### src/rtl/busca_instrucao.sv
// Instruction fetch stage: fetches words over a req/ready handshake, holds each one
// until decode accepts it, and drives registered slices to the immediate sign-extender.
module busca_instrucao #(
    parameter int unsigned           LARGURA_PC = 16,
    parameter logic [LARGURA_PC-1:0] PC_INICIAL = '0
) (
    input  logic                  clock,
    input  logic                  reset_n,
    input  logic                  habilita,
    output logic                  mem_req,
    output logic [LARGURA_PC-1:0] mem_endereco,
    input  logic                  mem_pronto,
    input  logic [31:0]           mem_dado,
    input  logic                  desvio,
    input  logic [LARGURA_PC-1:0] endereco_desvio,
    input  logic                  avancar,
    output logic                  instrucao_valida,
    output logic [31:0]           instrucao,
    output logic [LARGURA_PC-1:0] pc_instrucao,
    output logic [16:0]           entrada_1,
    output logic [21:0]           entrada_2,
    output logic                  selecao
);

    typedef enum logic [1:0] {
        OCIOSO,
        BUSCA,
        ENTREGA,
        DESCARTE
    } estado_t;

    estado_t               estado_q, estado_d;
    logic [LARGURA_PC-1:0] pc_q, pc_d;
    logic                  mem_req_q, mem_req_d;
    logic [LARGURA_PC-1:0] mem_endereco_q, mem_endereco_d;
    logic                  valida_q, valida_d;
    logic [31:0]           instrucao_q, instrucao_d;
    logic [LARGURA_PC-1:0] pc_instrucao_q, pc_instrucao_d;
    logic [16:0]           entrada_1_q, entrada_1_d;
    logic [21:0]           entrada_2_q, entrada_2_d;
    logic                  selecao_q, selecao_d;

    always_comb begin
        estado_d       = estado_q;
        pc_d           = pc_q;
        mem_req_d      = mem_req_q;
        mem_endereco_d = mem_endereco_q;
        valida_d       = valida_q;
        instrucao_d    = instrucao_q;
        pc_instrucao_d = pc_instrucao_q;
        entrada_1_d    = entrada_1_q;
        entrada_2_d    = entrada_2_q;
        selecao_d      = selecao_q;

        case (estado_q)
            OCIOSO: begin
                if (desvio) pc_d = endereco_desvio;
                if (habilita) begin
                    estado_d       = BUSCA;
                    mem_req_d      = 1'b1;
                    mem_endereco_d = pc_d;
                end
            end

            BUSCA: begin
                if (desvio) begin
                    pc_d = endereco_desvio;
                    // A completed access is dropped and the target requested back-to-back;
                    // an outstanding one must still be drained before re-issuing.
                    if (mem_pronto) begin
                        estado_d       = BUSCA;
                        mem_endereco_d = endereco_desvio;
                    end else begin
                        estado_d = DESCARTE;
                    end
                end else if (mem_pronto) begin
                    instrucao_d    = mem_dado;
                    pc_instrucao_d = pc_q;
                    entrada_1_d    = mem_dado[16:0];
                    entrada_2_d    = mem_dado[21:0];
                    selecao_d      = &mem_dado[31:30];
                    pc_d           = pc_q + LARGURA_PC'(1);
                    mem_req_d      = 1'b0;
                    valida_d       = 1'b1;
                    estado_d       = ENTREGA;
                end
            end

            ENTREGA: begin
                if (desvio || avancar) begin
                    if (desvio) pc_d = endereco_desvio;
                    valida_d = 1'b0;
                    if (habilita) begin
                        estado_d       = BUSCA;
                        mem_req_d      = 1'b1;
                        mem_endereco_d = pc_d;
                    end else begin
                        estado_d = OCIOSO;
                    end
                end
            end

            DESCARTE: begin
                if (desvio) pc_d = endereco_desvio;
                if (mem_pronto) begin
                    estado_d       = BUSCA;
                    mem_endereco_d = pc_d;
                end
            end
        endcase
    end

    always_ff @(posedge clock or negedge reset_n) begin
        if (!reset_n) begin
            estado_q       <= OCIOSO;
            pc_q           <= PC_INICIAL;
            mem_req_q      <= 1'b0;
            mem_endereco_q <= PC_INICIAL;
            valida_q       <= 1'b0;
            instrucao_q    <= '0;
            pc_instrucao_q <= '0;
            entrada_1_q    <= '0;
            entrada_2_q    <= '0;
            selecao_q      <= 1'b0;
        end else begin
            estado_q       <= estado_d;
            pc_q           <= pc_d;
            mem_req_q      <= mem_req_d;
            mem_endereco_q <= mem_endereco_d;
            valida_q       <= valida_d;
            instrucao_q    <= instrucao_d;
            pc_instrucao_q <= pc_instrucao_d;
            entrada_1_q    <= entrada_1_d;
            entrada_2_q    <= entrada_2_d;
            selecao_q      <= selecao_d;
        end
    end

    assign mem_req          = mem_req_q;
    assign mem_endereco     = mem_endereco_q;
    assign instrucao_valida = valida_q;
    assign instrucao        = instrucao_q;
    assign pc_instrucao     = pc_instrucao_q;
    assign entrada_1        = entrada_1_q;
    assign entrada_2        = entrada_2_q;
    assign selecao          = selecao_q;

endmodule

### config.mk
export PLATFORM = asap7
export DESIGN_NAME = busca_instrucao
export DESIGN_NICKNAME = d
export VERILOG_FILES = /design/src/rtl/busca_instrucao.sv
export SDC_FILE = /design/constraint.sdc
export NUM_CORES = 1
export LEC_CHECK = 0
export ABC_AREA = 1
export BUFFER_PORTS_ARGS = -buffer_cell BUFx2_ASAP7_75t_R
export CAP_MARGIN = 30
export CORE_UTILIZATION = 45
export CORNER = TC
export CTS_BUF_LIST = BUFx16f_ASAP7_75t_R
export CTS_CLUSTER_SIZE = 40
export DETAILED_ROUTE_END_ITERATION = 8
export PLACE_DENSITY = 0.76
export SYNTH_ARGS = -nofsm -noshare
export SYNTH_HDL_FRONTEND = slang
export SYNTH_SLANG_ARGS = --single-unit
export TNS_END_PERCENT = 30
### constraint.sdc
# times in ps, capacitances in fF
create_clock -name clock -period 790 [get_ports clock]
set_clock_uncertainty 20 [all_clocks]
set_input_delay 79 -clock clock [delete_from_list [all_inputs] [get_ports clock]]
set_output_delay 79 -clock clock [all_outputs]
set_load 0.5 [all_outputs]
* Word level (Yosys, flattened, before mapping)
Cells that the tools add are included.
** Storage, ports and cells
- Register bits after elaboration :: 124
- Input port bits :: 54
- Output and inout port bits :: 106
- Logic and storage cells :: 62
** Cells by class
- Add/sub/neg operators :: 1
- Equality and inequality tests :: 10
- Multiplexer cells :: 28
- Bitwise logic cells :: 1
- Reduce and logical (&&, ||, !) cells :: 12
** Operator list (count)
- 16-bit two-way mux :: 9
- 16-bit case mux with 4 select lines :: 1
- 16-bit case mux with 3 select lines :: 1
- 16-bit by 1-bit adder with 16-bit output (second input constant) :: 1
- 4-bit AND reduction :: 4
- 2-bit two-way mux :: 6
- 2-bit inequality test (second input constant) :: 6
- 1-bit two-way mux :: 8
- 2-bit case mux with 4 select lines :: 1
- 2-bit equality test (second input constant) :: 2
- 2-bit AND reduction :: 2
- 3-bit inequality test (second input constant) :: 1
- 1-bit case mux with 3 select lines :: 1
- 3-bit AND reduction :: 1
- 3-bit nonzero test :: 1
- 2-bit by 1-bit equality test with 1-bit output (second input constant) :: 1
- 2-bit logical NOT :: 1
- 1-bit case mux with 2 select lines :: 1
- 2-bit nonzero test :: 1
- 2-bit OR reduction :: 1
- 1-bit logical OR :: 1
- 1-bit NOT :: 1

* Depth between registers and ports, before layout
Gate-level depths: netlist of the first run.
- Word-level depth :: 4
- Depth in mapped cells :: 9

* Worst setup path before layout of the first run
Ideal clock, no wire load.
- Path kind :: register -> register
- Start point :: reg estado_q[1]
- End point :: reg estado_q[1]
- Library setup time :: 24.3 ps
- Arrival :: 270.1 ps
- Path slack :: 475.6 ps
- Cell stages (with the launch flop) :: 9
- Path buffers :: 0
- Period minus slack after synthesis :: 314.4 ps
- Cell sequence :: DFFASRHQNx1 -> INVx1 -> NAND2x1 -> OR3x1 -> NAND2x2 -> INVx4 -> NAND2x1 -> NAND2x1 -> OAI21x1
** On the way
- Longest elaborated chain between the ends :: 3
- Elaborated cells between the ends (all ways) :: 10
- Those cells by class :: eq/ne (7); mux (1); reduce/logical (2)
** Ends and longest elaborated chain
- start, declared :: RTL line 32 : estado_t estado_q, estado_d;
- start signal, assigned :: RTL line 126 : estado_q <= estado_d;
- 2-bit by 1-bit equality test with 1-bit output, or another cell as far along :: RTL line 55 : case (estado_q)
- 3-bit inequality test (no line) / 2-bit inequality test (equally long branches)
- 4-bit AND reduction (no line)
Parallel ways exist; a longest one is shown, timed or not.
A chain may end at the register's enable or synchronous reset.

* Worst setup path in the final report of the first run
- Start point :: reg estado_q[0]
- End point :: reg pc_instrucao_q[10], in the netlist pc_instrucao[10]
** On the way
- Longest elaborated chain between the ends :: 2
** Ends and longest elaborated chain
- 2-bit by 1-bit equality test with 1-bit output :: RTL line 55
- 3-bit AND reduction (no line)
- end signal, assigned :: RTL line 132 : pc_instrucao_q <= pc_instrucao_d;
- end, declared :: RTL line 38 : logic [LARGURA_PC-1:0] pc_instrucao_q, pc_instrucao_d;
Every way passes these cells.

==> results of run 1 <==
==> state kept, by name, indices dropped and copies added (netlist names) <==
| register | flops |
|---|---|
| mem_req | 1 |
| pc_instrucao | 16 |
| estado_q | 2 |
| mem_endereco | 16 |
| instrucao | 32 |
| selecao | 1 |
| instrucao_valida | 1 |
| pc_q | 16 |
==> layer usage <==
| metal | vias up | global-route usage |
|---|---|---|
| M7 | - | 0 |
| M6 | 0 | 0 |
| M5 | 0 | 0.02880 |
| M4 | 64 | 0.02609 |
| M3 | 365 | 0.1629 |
| M2 | 2899 | 0.2060 |
| M1 | 2100 | - |
==> cells in the mapped netlist <==
cell type	n
NAND3x1	1
TIEHIx1	1
BUFx2	53
BUFx6f	5
OAI21x1	22
AO21x1	80
NAND2x2	5
OR2x2	2
OA21x2	5
NOR3x1	4
BUFx3	9
INVx3	1
NAND2x1	32
AOI21x1	40
AND3x1	42
NOR2x2	2
INVx4	1
INVx1	89
NOR2x1	83
AO22x1	1
BUFx4f	1
DFFASRHQNx1	85
OR3x1	4
AND2x2	19
AOI22x1	1
==> cell usage in the layout, fill, tap and decap left out, types with 19 or more instances in the layout <==
cell         instances
AND2x2              19
AND3x1              42
AO21x1              80
AOI21x1             40
BUFx2              158
DFFASRHQNx1         85
INVx1               89
NAND2x1             32
NOR2x1              83
OAI21x1             22
TIEHIx1             85
==> kinds of logic after synthesis <==
group / Yosys count / share of synthesized area
other: 1 / 0.0005865
AO/OA/AOI/OAI: 149 / 0.2014
AND/OR/NAND/NOR: 194 / 0.2379
buffers and inverters: 159 / 0.1281
flip-flops: 85 / 0.4321
==> layout make-up <==
cell class	count	area (µm²)	share of cell area
Multi-Input combinational cell	343	32.76	0.3613
Tap cell	94	2.741	0.03023
Sequential cell	85	32.22	0.3553
Inverter	91	4.053	0.04469
Clock buffer	9	2.887	0.03183
Tie cell	85	3.718	0.04100
Timing Repair Buffer	161	11.78	0.1299
Clock inverter	7	0.5249	0.005788
==> power breakdown <==
| part | switching [W] | total, W | internal (W) | leakage, nW |
|---|---|---|---|---|
| clock | 0.0000543 | 0.000136 | 0.0000815 | 5.17 |
| sequential | 0.0000398 | 0.000261 | 0.000221 | 14.7 |
| combinational | 0.000200 | 0.000369 | 0.000169 | 40.0 |
| total | 0.000295 | 0.000766 | 0.000471 | 59.9 |
==> stage by stage <==
step           instance area, µm²  hold WS, ps  worst slack (ps)    util
2_1_floorplan               78.25        36.64             475.6       -
3_3_place_gp                87.28        39.18             275.5  0.5374
3_5_place_dp                87.28        39.61             268.6  0.5374
4_1_cts                     90.69        27.90             274.5  0.5584
5_1_grt                     90.69        28.23             235.7  0.5584
6_report                    90.69        26.94             247.6  0.5584
==> worst max-delay path: cells and delay by family (launching register included) <==
family | cells | cell delay, ps
AOI/OAI and AO/OA | 1 | 29
buffers and inverters | 1 | 26
DFF | 1 | 81
and+or+nand+nor | 4 | 324
==> path summary, 6_finish.rpt <==
path,start,slack (ps),end,cells after the start
min in group clock,mem_dado[31],34,selecao,2
min reg2reg,instrucao_valida,39,instrucao_valida,1
max,estado_q[0],248,pc_instrucao[10],6
max in group asynchronous,reset_n,596,pc_q[11],2
max reg2reg,estado_q[0],248,pc_instrucao[10],6
min,reset_n,27,instrucao[17],1
==> summary.md, run 1 <==
| Metric | Value |
|---|---|
| Result of the run | completed |
| Achievable Freq | 1.844 GHz |
| Port-buffer cells | 159 |
| Clock insertion delay at the later pin of the skew report | 48 ps |
| Worst-case headroom to the max-slew limit | 0.08926 |
| Final setup viols | 0 |
| Type of destination of the critical path | flip-flop |
| Buffer levels on the longest clock path | 2 |
| Chip Height | 14.87 µm |
| Number of max-slew violations in the final report | 0 |
| Violation count after the first detailed-routing iteration | 167 |
| Maximum resistive drop on vdd | 2014 µV |
| Area contributors post-synth | DFFASRHQNx1, NOR2x1, AO21x1 |
| CP max stage delay | 158 ps |
| I/O Pins | 160 |
| Vias after detailed routing | 5428 |
| Global-route total usage across every layer | 0.08633 |
| Placed cell count | 859 |
| Root Buffer Master | BUFx16f |
| Via count of the first global-routing pass | 4904 |
| Top cell type's share of synthesized area | 0.4321 |
| Cells traversed along the worst timing path | INVx3 -> NAND2x2 -> NOR2x2 -> NAND2x2 -> NOR2x1 -> AO21x1 |
| Share of the clock period used by the worst path after layout | 0.6866 |
| Pleak | 59.85 nW |
| Largest fanout on the critical path | 67 |
| Sum of routed wire segments on M2 | 615 µm |
| Combined area of all synthesized cells | 74.58 µm² |
| FILL cells | 950 |
| TritonCTS clock tree | built |
| Largest net degree at the start of global routing | 68 |
| WP data required | 811 ps |
| Worst slew pin tran | 291.4 ps |
| Area added between synthesis and finish | 21.60% |
| DR DRC count | 0 |
| Vias per inst | 6.203 |
| Number of distinct library cell variants in the gate-level netlist after synthesis | 25 |
| Setup repair after global routing missed its margin | no |
| Clock sink count | 85 |
| DR top layer | M5 |
| Sum of M3 wire segment lengths after detailed routing | 719 µm |
| Setup CP Type | reg2reg |
| Area of the core region | 162.4 µm² |
| Die area | 221.2 µm² |
| Register bit total from synthesis | 85 |
| DP HPWL | 1150 µm |
| Global route total overflow | 0 |
| Cells resized by post-CTS repair | 0 |
| Highest-delay cell along the critical path | NAND2x2 |
| H-Tree Level Count | 3 |
| Horizontal extent of the die | 14.87 µm |
| Number of instances in the synthesized netlist | 588 |
| DR WL M4 | 163 µm |
| Yosys warns | 1 |
| Wire length per cell after detailed routing | 1.771 µm |
| Final min period | 542.4 ps |
| Placer's final routability congestion estimate | 0.5644 |
| Tot Pwr | 0.0007656 W |
| Share of the yosys chip area belonging to registers | 0.4321 |
| Clock Pin Slew Worst Setup and Hold Paths | 12 ps |
| Dominant cell type by count on the critical path | NAND2x2 |
| Max-cap violations | 0 |
| Cell accounting for the most synthesized area | DFFASRHQNx1 |
| Net count of the finished layout | 830 |
| Pre-antenna DRT Iters | 3 |
| Count of hold-fix buffers inserted at cts | 0 |
| Clock buffers created by TritonCTS | 9 |
| Worst setup SP type | flip-flop |
| Total power density per cell area | 8443 mW/mm² |
| Fraction of layout instances using a drive strength above 1 | 0.2714 |
| Class of the tightest hold or removal check | in2async |
| Num rows | 47 |
| Final ANT Viol Nets | 0 |
| Arrival @ worst endpoint | 563 ps |
| Sum Neg Setup Slack | 0 ps |
| Wire length of the first global-routing pass | 2466 µm |
| Average footprint of a synthesized cell | 0.1268 µm² |
| Total detailed-routing wirelength | 1550 µm |
| Final Hold Vio Count | 0 |
| Non-filler instance count after layout | 875 |
| Number of setup buffers added after CTS | 0 |
| N_diodes | 0 |
| Effective utilization at floorplan | 0.4592 |
Power figures use the tool's default switching activity.
==> run 2: changes to the inputs <==
--- a/config.mk
+++ b/config.mk
@@ -5,7 +5,7 @@
 export SDC_FILE = /design/constraint.sdc
 export NUM_CORES = 1
 export LEC_CHECK = 0
-export ABC_AREA = 1
+export ABC_AREA = 0
 export BUFFER_PORTS_ARGS = -buffer_cell BUFx2_ASAP7_75t_R
 export CAP_MARGIN = 30
 export CORE_UTILIZATION = 45
@@ -13,7 +13,7 @@
 export CTS_BUF_LIST = BUFx16f_ASAP7_75t_R
 export CTS_CLUSTER_SIZE = 40
 export DETAILED_ROUTE_END_ITERATION = 8
-export PLACE_DENSITY = 0.76
+export PLACE_DENSITY = 0.77
 export SYNTH_ARGS = -nofsm -noshare
 export SYNTH_HDL_FRONTEND = slang
 export SYNTH_SLANG_ARGS = --single-unit
==> constraint.sdc (replaced) <==
# times in ps, capacitances in fF
create_clock -name clock -period 540 [get_ports clock]
set_clock_uncertainty 20 [all_clocks]
set_input_delay 54 -clock clock [delete_from_list [all_inputs] [get_ports clock]]
set_output_delay 54 -clock clock [all_outputs]
set_load 0.5 [all_outputs]
==> run 2 against run 1 <==
Sequential share of layout area grew 2.6 points. Synthesized cell count decreased by 14%. First-iteration DRC count down 6.0%. Non-clock buffer count is 4 higher. Worst hold slack worse by 17 ps. Sequential power grew 42%. Total power is 28% higher.
==> summary.md, run 2 <==
| Metric | Value |
|---|---|
| Clock Pin Slew Worst Setup and Hold Paths | 11 ps (about the same) |
| Total power density per cell area | 11590 mW/mm² (+37%) |
| Violation count after the first detailed-routing iteration | 157 (-6.0%) |
| Final Hold Vio Count | 0 (unchanged) |
| DR DRC count | 0 (unchanged) |
| Vias after detailed routing | 5265 (-3.0%) |
| Top cell type's share of synthesized area | 0.4734 (+0.04137) |
| Wire length per cell after detailed routing | 1.926 µm (+8.7%) |
| Clock insertion delay at the later pin of the skew report | 48 ps (about the same) |
| Combined area of all synthesized cells | 68.06 µm² (-8.7%) |
| I/O Pins | 160 (unchanged) |
| Clock buffers created by TritonCTS | 9 (unchanged) |
| Non-filler instance count after layout | 786 (-10%) |
| Share of the synthesized area in compound gates (AO/OA/AOI/OAI) | 0.2639 (+0.06256) |
| Type of destination of the critical path | flip-flop |
| Fraction of layout instances using a drive strength above 1 | 0.3779 (+0.1064) |
| Worst-case headroom to the max-slew limit | 0.4049 (+0.3156) |
| Number of distinct library cell variants in the gate-level netlist after synthesis | 27 (+8.0%) |
| Achievable Freq | 2.533 GHz (+37%) |
| Vias per inst | 6.698 (+8.0%) |
| Setup repair after global routing missed its margin | no |
| Horizontal extent of the die | 14.30 µm (-3.9%) |
| Most used cells in the layout excluding fill and tap cells | BUFx2, DFFASRHQNx1, TIEHIx1, INVx1, AO21x1 |
| Sum Neg Setup Slack | 0 ps (unchanged) |
| Pre-antenna DRT Iters | 4 (+1) |
| Worst path setup slack after routing | 145.3 ps (-102.3 ps) |
| Maximum resistive drop on vdd | 2958 µV (+47%) |
| Area occupied by registers | 32.22 µm² (unchanged) |
| Footprint of the multi-input gates | 26.87 µm² (-18%) |
| Area added between synthesis and finish | 24.06% |
| Most common cell after layout, fill and taps aside | BUFx2 |
| Crit Reg-Reg Startpoint | estado_q[0] |
| FILL cells | 799 (-16%) |
| Via count of the first global-routing pass | 4860 (-0.90%) |
| Yosys warns | 1 (unchanged) |
| Global-route total usage across every layer | 0.09079 (+0.004463) |
| Share of the yosys chip area belonging to registers | 0.4734 (+0.04137) |
| H-Tree Level Count | 3 (unchanged) |
| Buffer levels on the longest clock path | 2 (unchanged) |
| Register bit total from synthesis | 85 (unchanged) |
| TritonCTS clock tree | built |
| Combinational family with the most area after synthesis | compound AO/OA/AOI/OAI gates |
| Effective utilization at floorplan | 0.4570 (-0.002227) |
| Final ANT Viol Nets | 0 (unchanged) |
| Cell accounting for the most synthesized area | DFFASRHQNx1 |
| Class of the tightest hold or removal check | in2async |
| Port-buffer cells | 159 (unchanged) |
| Share of the clock period used by the worst path after layout | 0.7310 (+0.04436) |
| Fraction of the mapped netlist area in simple logic gates | 0.1238 (-0.1141) |
| Flip-flop count of the largest register, all copies and words added | 32 (unchanged) |
| Die area | 204.4 µm² (-7.6%) |
| Number of max-slew violations in the final report | 0 (unchanged) |
| Final setup viols | 0 (unchanged) |
| Pleak | 57.06 nW (-4.7%) |
| WP data required | 548 ps (-263 ps) |
| Worst Hold Margin | 10.01 ps (-16.93 ps) |
| Max-cap violations | 0 (unchanged) |
| Synth top cells by count | DFFASRHQNx1, INVx1, BUFx2 |
| Number of setup buffers added after CTS | 0 (unchanged) |
| Worst slew pin tran | 190.4 ps (-101.0 ps) |
| Leading register cell type out of synthesis | DFFASRHQNx1 |
| Area contributors post-synth | DFFASRHQNx1, BUFx2, AO21x1 |
| Most frequent cell after synthesis | DFFASRHQNx1 |
| Final min period | 394.7 ps (-147.7 ps) |
| Async set-or-reset flop fraction in the synthesized netlist | 1.000 (unchanged) |
| Worst setup SP type | flip-flop |
| Global route total overflow | 0 (unchanged) |
| Clock sink count | 85 (unchanged) |
| Setup CP Type | reg2reg |
| Arrival @ worst endpoint | 403 ps (-160 ps) |
| Worst slack at placement | 153.9 ps (-114.7 ps) |
| Result of the run | completed |
| Average footprint of a synthesized cell | 0.1348 µm² (+6.3%) |
| Area share of xor/xnor cells in the synthesized design | 0.007069 (+0.007069) |
| Area of the core region | 148.9 µm² (-8.3%) |
| Cells resized by post-CTS repair | 0 (unchanged) |
| DP HPWL | 1103 µm (-4.1%) |
| Adder-cell share of the synthesized area | 0 (unchanged) |
| Wire length of the first global-routing pass | 2417 µm (-2.0%) |
| Origin of the worst setup path | estado_q[0] |
| Count of hold-fix buffers inserted at cts | 0 (unchanged) |
| Number of instances in the synthesized netlist | 505 (-14%) |
| Largest net degree at the start of global routing | 57 (-16%) |
| Placed cell count | 770 (-10%) |
| Net count of the finished layout | 745 (-10%) |
| Total detailed-routing wirelength | 1514 µm (-2.3%) |
| Chip Height | 14.30 µm (-3.9%) |
| Final core utilization | 0.5669 (+0.008513) |
| Root Buffer Master | BUFx16f |
| N_diodes | 0 (unchanged) |
| Largest fanout on the critical path | 18 (-73%) |
| Placer's final routability congestion estimate | 0.5723 (+1.4%) |
| Num rows | 45 (-4.3%) |
run 2: path summary, 6_finish.rpt:
| kind | cells after the start | slack, ps | to |
|---|---|---|---|
| setup reg to reg | 5 | 145 | pc_q[14] |
| setup / recovery | 5 | 145 | pc_q[14] |
| min in group clock | 2 | 10 | instrucao[0] |
| hold / removal | 1 | 10 | instrucao[5] |
| hold reg to reg | 1 | 38 | pc_instrucao[13] |
| max in group asynchronous | 2 | 359 | pc_q[3] |
run 2: critical path, stage by stage (launching register included):
cell         delay, ps
DFFASRHQNx1        104
INVx1               51
OR4x1               50
NAND2x1             74
OR2x2               46
OA211x2             26
run 2: area by class of cell:
type | count | area share
sequential | 85 | 0.3816
tie | 85 | 0.04403
inverter | 78 | 0.04041
timing repair buffer | 165 | 0.1444
clock buffer | 9 | 0.03419
multi-input combinational | 267 | 0.3183
tap | 90 | 0.03108
clock inverter | 7 | 0.006044
run 2: metrics by stage:
step	cell area [µm²]	total power, W
after CTS	84.43	0.0009856
after global placement	81.04	0.0007799
final	84.43	0.0009784
after global routing	84.43	0.001018
after detailed placement	81.04	0.0007867
after floorplan	71.73	0.0006664
run 2: cell families (layout without fill, tap and decap cells):
logic type / after synthesis / in the layout
xor+xnor: 3 / 3
compound gates: 173 / 173
other cells: 1 / 85
buf+inv: 152 / 259
simple gates: 91 / 91
flops: 85 / 85
run 2: power breakdown:
| part | total, W | internal, W | switching (W) |
|---|---|---|---|
| Combinational | 0.000409 | 0.000226 | 0.000183 |
| Clock | 0.000198 | 0.000119 | 0.0000792 |
| Sequential | 0.000371 | 0.000312 | 0.0000591 |
run 2: layer usage:
metal / vias up / track usage / wire length, µm
M7: - / 0 / 0
M6: 0 / 0 / 0
M5: 2 / 0.03707 / 66
M4: 73 / 0.02983 / 198
M3: 440 / 0.1628 / 671
M2: 2827 / 0.2191 / 577
M1: 1923 / - / -
==> run 3: changes to the inputs <==
==> constraint.sdc (replaced) <==
# times in ps, capacitances in fF
create_clock -name clock -period 400 [get_ports clock]
set_clock_uncertainty 20 [all_clocks]
set_input_delay 40 -clock clock [delete_from_list [all_inputs] [get_ports clock]]
set_output_delay 40 -clock clock [all_outputs]
set_load 0.5 [all_outputs]
==> run 3 against run 2 <==
Register-to-register slack got worse by 98 ps. Final cell count increased by 5.2%. Global-route usage increased by 0.30 points. Non-clock buffer count increased by 41. Critical path depth unchanged. Clock power increased by 32%. Die area unchanged. Fmax increased by 12%. Critical path type unchanged. Critical endpoint is now pc_q[12]. Largest cell class unchanged.
==> summary.md, run 3 (synthesis gave the netlist of run 2 again) <==
| Metric | Value |
|---|---|
| CP max stage delay | 76 ps (-28 ps) |
| Num rows | 45 (unchanged) |
| Vias per inst | 6.532 (-2.5%) |
| Arrival @ worst endpoint | 358 ps (-45 ps) |
| Sum of routed wire segments on M2 | 593 µm (+2.8%) |
| Wire length per cell after detailed routing | 1.889 µm (-1.9%) |
| Final setup viols | 0 (unchanged) |
| Type of destination of the critical path | flip-flop |
| Path depth of the worst reg2reg path | 5 (unchanged) |
| Cell Int Power | 0.0008981 W (+37%) |
| DR DRC count | 0 (unchanged) |
| Clock share of power | 0.196 (-0.006) |
| Worst setup SP type | flip-flop |
| Class of the tightest hold or removal check | in2reg |
| Max-cap violations | 0 (unchanged) |
| Total detailed-routing wirelength | 1562 µm (+3.2%) |
| Hold EP | instrucao[29] |
| Result of the run | completed |
| Clock Pin Slew Worst Setup and Hold Paths | 11 ps (about the same) |
| Pleak | 60.24 nW (+5.6%) |
| Area occupied by registers | 32.22 µm² (unchanged) |
| Final ANT Viol Nets | 0 (unchanged) |
| Number of max-slew violations in the final report | 0 (unchanged) |
| Effective utilization at floorplan | 0.4570 (unchanged) |
| Count of hold-fix buffers inserted at cts | 32 (+32) |
| Footprint of the multi-input gates | 26.87 µm² (unchanged) |
| Horizontal extent of the die | 14.30 µm (unchanged) |
| End of the worst register-to-register path | pc_q[12] |
| Maximum resistive drop on vdd | 3466 µV (+17%) |
| Global-route total usage across every layer | 0.09378 (+0.002986) |
| Most common cell after layout, fill and taps aside | BUFx2 |
| Fraction of layout instances using a drive strength above 1 | 0.4098 (+0.03190) |
| Total power density per cell area | 15250 mW/mm² (+32%) |
| Largest fanout on the critical path | 8 (-10) |
| DR WL M4 | 191 µm (-3.5%) |
| Final min period | 353.0 ps (-41.74 ps) |
| Number of setup buffers added after CTS | 0 (unchanged) |
| Area added between synthesis and finish | 28.58% |
| Achievable Freq | 2.833 GHz (+12%) |
| Via count of the first global-routing pass | 5149 (+5.9%) |
| Worst slew pin tran | 203.2 ps (+12.80 ps) |
| I/O Pins | 160 (unchanged) |
| Pre-antenna DRT Iters | 3 (-1) |
| Hold-critical path depth | 3 |
| Buffer levels on the longest clock path | 2 (unchanged) |
| Global route total overflow | 0 (unchanged) |
| Clock buffers created by TritonCTS | 9 (unchanged) |
| Port-buffer cells | 159 (unchanged) |
| Worst Min Path Start | mem_dado[29] |
| Share of total power consumed by net switching | 0.3270 (-0.001260) |
| Wire length of the first global-routing pass | 2550 µm (+5.5%) |
| TritonCTS clock tree | built |
| Cells resized by post-CTS repair | 0 (unchanged) |
| N_diodes | 0 (unchanged) |
| Category of cells accounting for the largest share of critical-path delay | simple AND/OR/NAND/NOR gates |
| H-Tree Level Count | 3 (unchanged) |
| Sum Neg Setup Slack | 0 ps (unchanged) |
| Violation count after the first detailed-routing iteration | 111 (-29%) |
| Net count of the finished layout | 786 (+5.5%) |
| Share of the clock period used by the worst path after layout | 0.8825 (+0.1515) |
| Worst Path Buf+Inv | 0 (-1) |
| Root Buffer Master | BUFx16f |
| Register-to-register setup slack | 47 ps (-98 ps) |
| Die area | 204.4 µm² (unchanged) |
| DP HPWL | 1123 µm (+1.8%) |
| Chip Height | 14.30 µm (unchanged) |
| WP data required | 405 ps (-143 ps) |
| Dominant cell type by count on the critical path | OR5x1 |
| Setup repair after global routing missed its margin | no |
| Largest net degree at the start of global routing | 58 (+1.8%) |
| Most used cells in the layout excluding fill and tap cells | BUFx2, DFFASRHQNx1, TIEHIx1, INVx1, AO21x1 |
| Final core utilization | 0.5876 (+0.02066) |
| Proportion of power drawn by combinational gates | 0.437 (+0.019) |
| FILL cells | 765 (-4.3%) |
| Highest-delay cell along the critical path | OR5x1 |
| Cells traversed along the worst timing path | OR5x1 -> OR4x2 -> OR5x1 -> OA21x2 -> OAI22x1 |
| Vias after detailed routing | 5402 (+2.6%) |
| Area of the core region | 148.9 µm² (unchanged) |
| Clock sink count | 85 (unchanged) |
| Flip-flop count of the largest register, all copies and words added | 32 (unchanged) |
| Tot Pwr | 0.001335 W (+36%) |
| Worst-case headroom to the max-slew limit | 0.3649 (-0.04000) |
| Placer's final routability congestion estimate | 0.5742 (+0.33%) |
| Net Switching | 0.0004364 W (+36%) |
| Clock insertion delay at the later pin of the skew report | 48 ps (about the same) |
| Crit Reg-Reg Startpoint | pc_q[4] |
| Sum of M3 wire segment lengths after detailed routing | 727 µm (+8.3%) |
| Setup CP Type | reg2reg |
| Final Hold Vio Count | 0 (unchanged) |
| Relative contribution of sequential cells to total power | 0.367 (-0.012) |
==> run 3: changes by cell type in the layout (fill, tap and decap cells not counted), sizes merged <==
cell  change
BUF      +41
==> run 3: how the worst max path moves through the flow <==
stage / startpoint / end / slack [ps] / depth (start not counted)
after floorplan: pc_q[3] / pc_q[12] / 56 / 6
after global placement: pc_q[4] / pc_q[12] / 49 / 5
after detailed placement: pc_q[4] / pc_q[12] / 47 / 5
after CTS: pc_q[2] / pc_q[12] / 49 / 5
after global routing: pc_q[2] / pc_q[12] / 40 / 5
final: pc_q[4] / pc_q[12] / 47 / 5
==> run 3: through the flow <==
stage / area (µm²) / hold WS [ps] / std cells / setup WS (ps)
after detailed placement: 81.79 / 38.29 / 778 / 46.55
final: 87.51 / 6.677 / 827 / 47.00
after floorplan: 71.73 / -1.163 / 589 / 56.47
after global placement: 81.79 / 37.86 / 778 / 49.39
after CTS: 87.44 / 2.231 / 826 / 48.81
after global routing: 87.51 / 4.157 / 827 / 40.28
==> run 3: routing by layer <==
| metal | share of wire | track usage | vias up |
|---|---|---|---|
| M1 | - | - | 2005 |
| M2 | 0.38 | 0.2215 | 2909 |
| M3 | 0.47 | 0.1786 | 411 |
| M4 | 0.12 | 0.03136 | 77 |
| M5 | 0.032 | 0.02870 | 0 |
| M6 | 0 | 0 | 0 |
| M7 | 0 | 0 | - |
==> run 3: area by class of cell <==
cell class,instances,area share
well taps,90,0.02999
inverters,78,0.03899
flip-flops and latches,85,0.3682
clock buffers,9,0.03299
multi-input cells,267,0.3071
clock inverters,7,0.004832
repair buffers,206,0.1754
tie cells,85,0.04249
==> run 3: power by group through the flow <==
stage / Combinational [W] / Sequential, W / Clock, W
6_report: 0.000583 / 0.000490 / 0.000262
4_1_cts: 0.000586 / 0.000490 / 0.000265
3_5_place_dp: 0.000578 / 0.000495 / 0
2_1_floorplan: 0.000414 / 0.000486 / 0
3_3_place_gp: 0.000571 / 0.000492 / 0
5_1_grt: 0.000617 / 0.000497 / 0.000273
==> run 3: worst min-delay path: stages <==
cell and delay (ps):
BUFx2 15, AND3x1 14, AO21x1 17
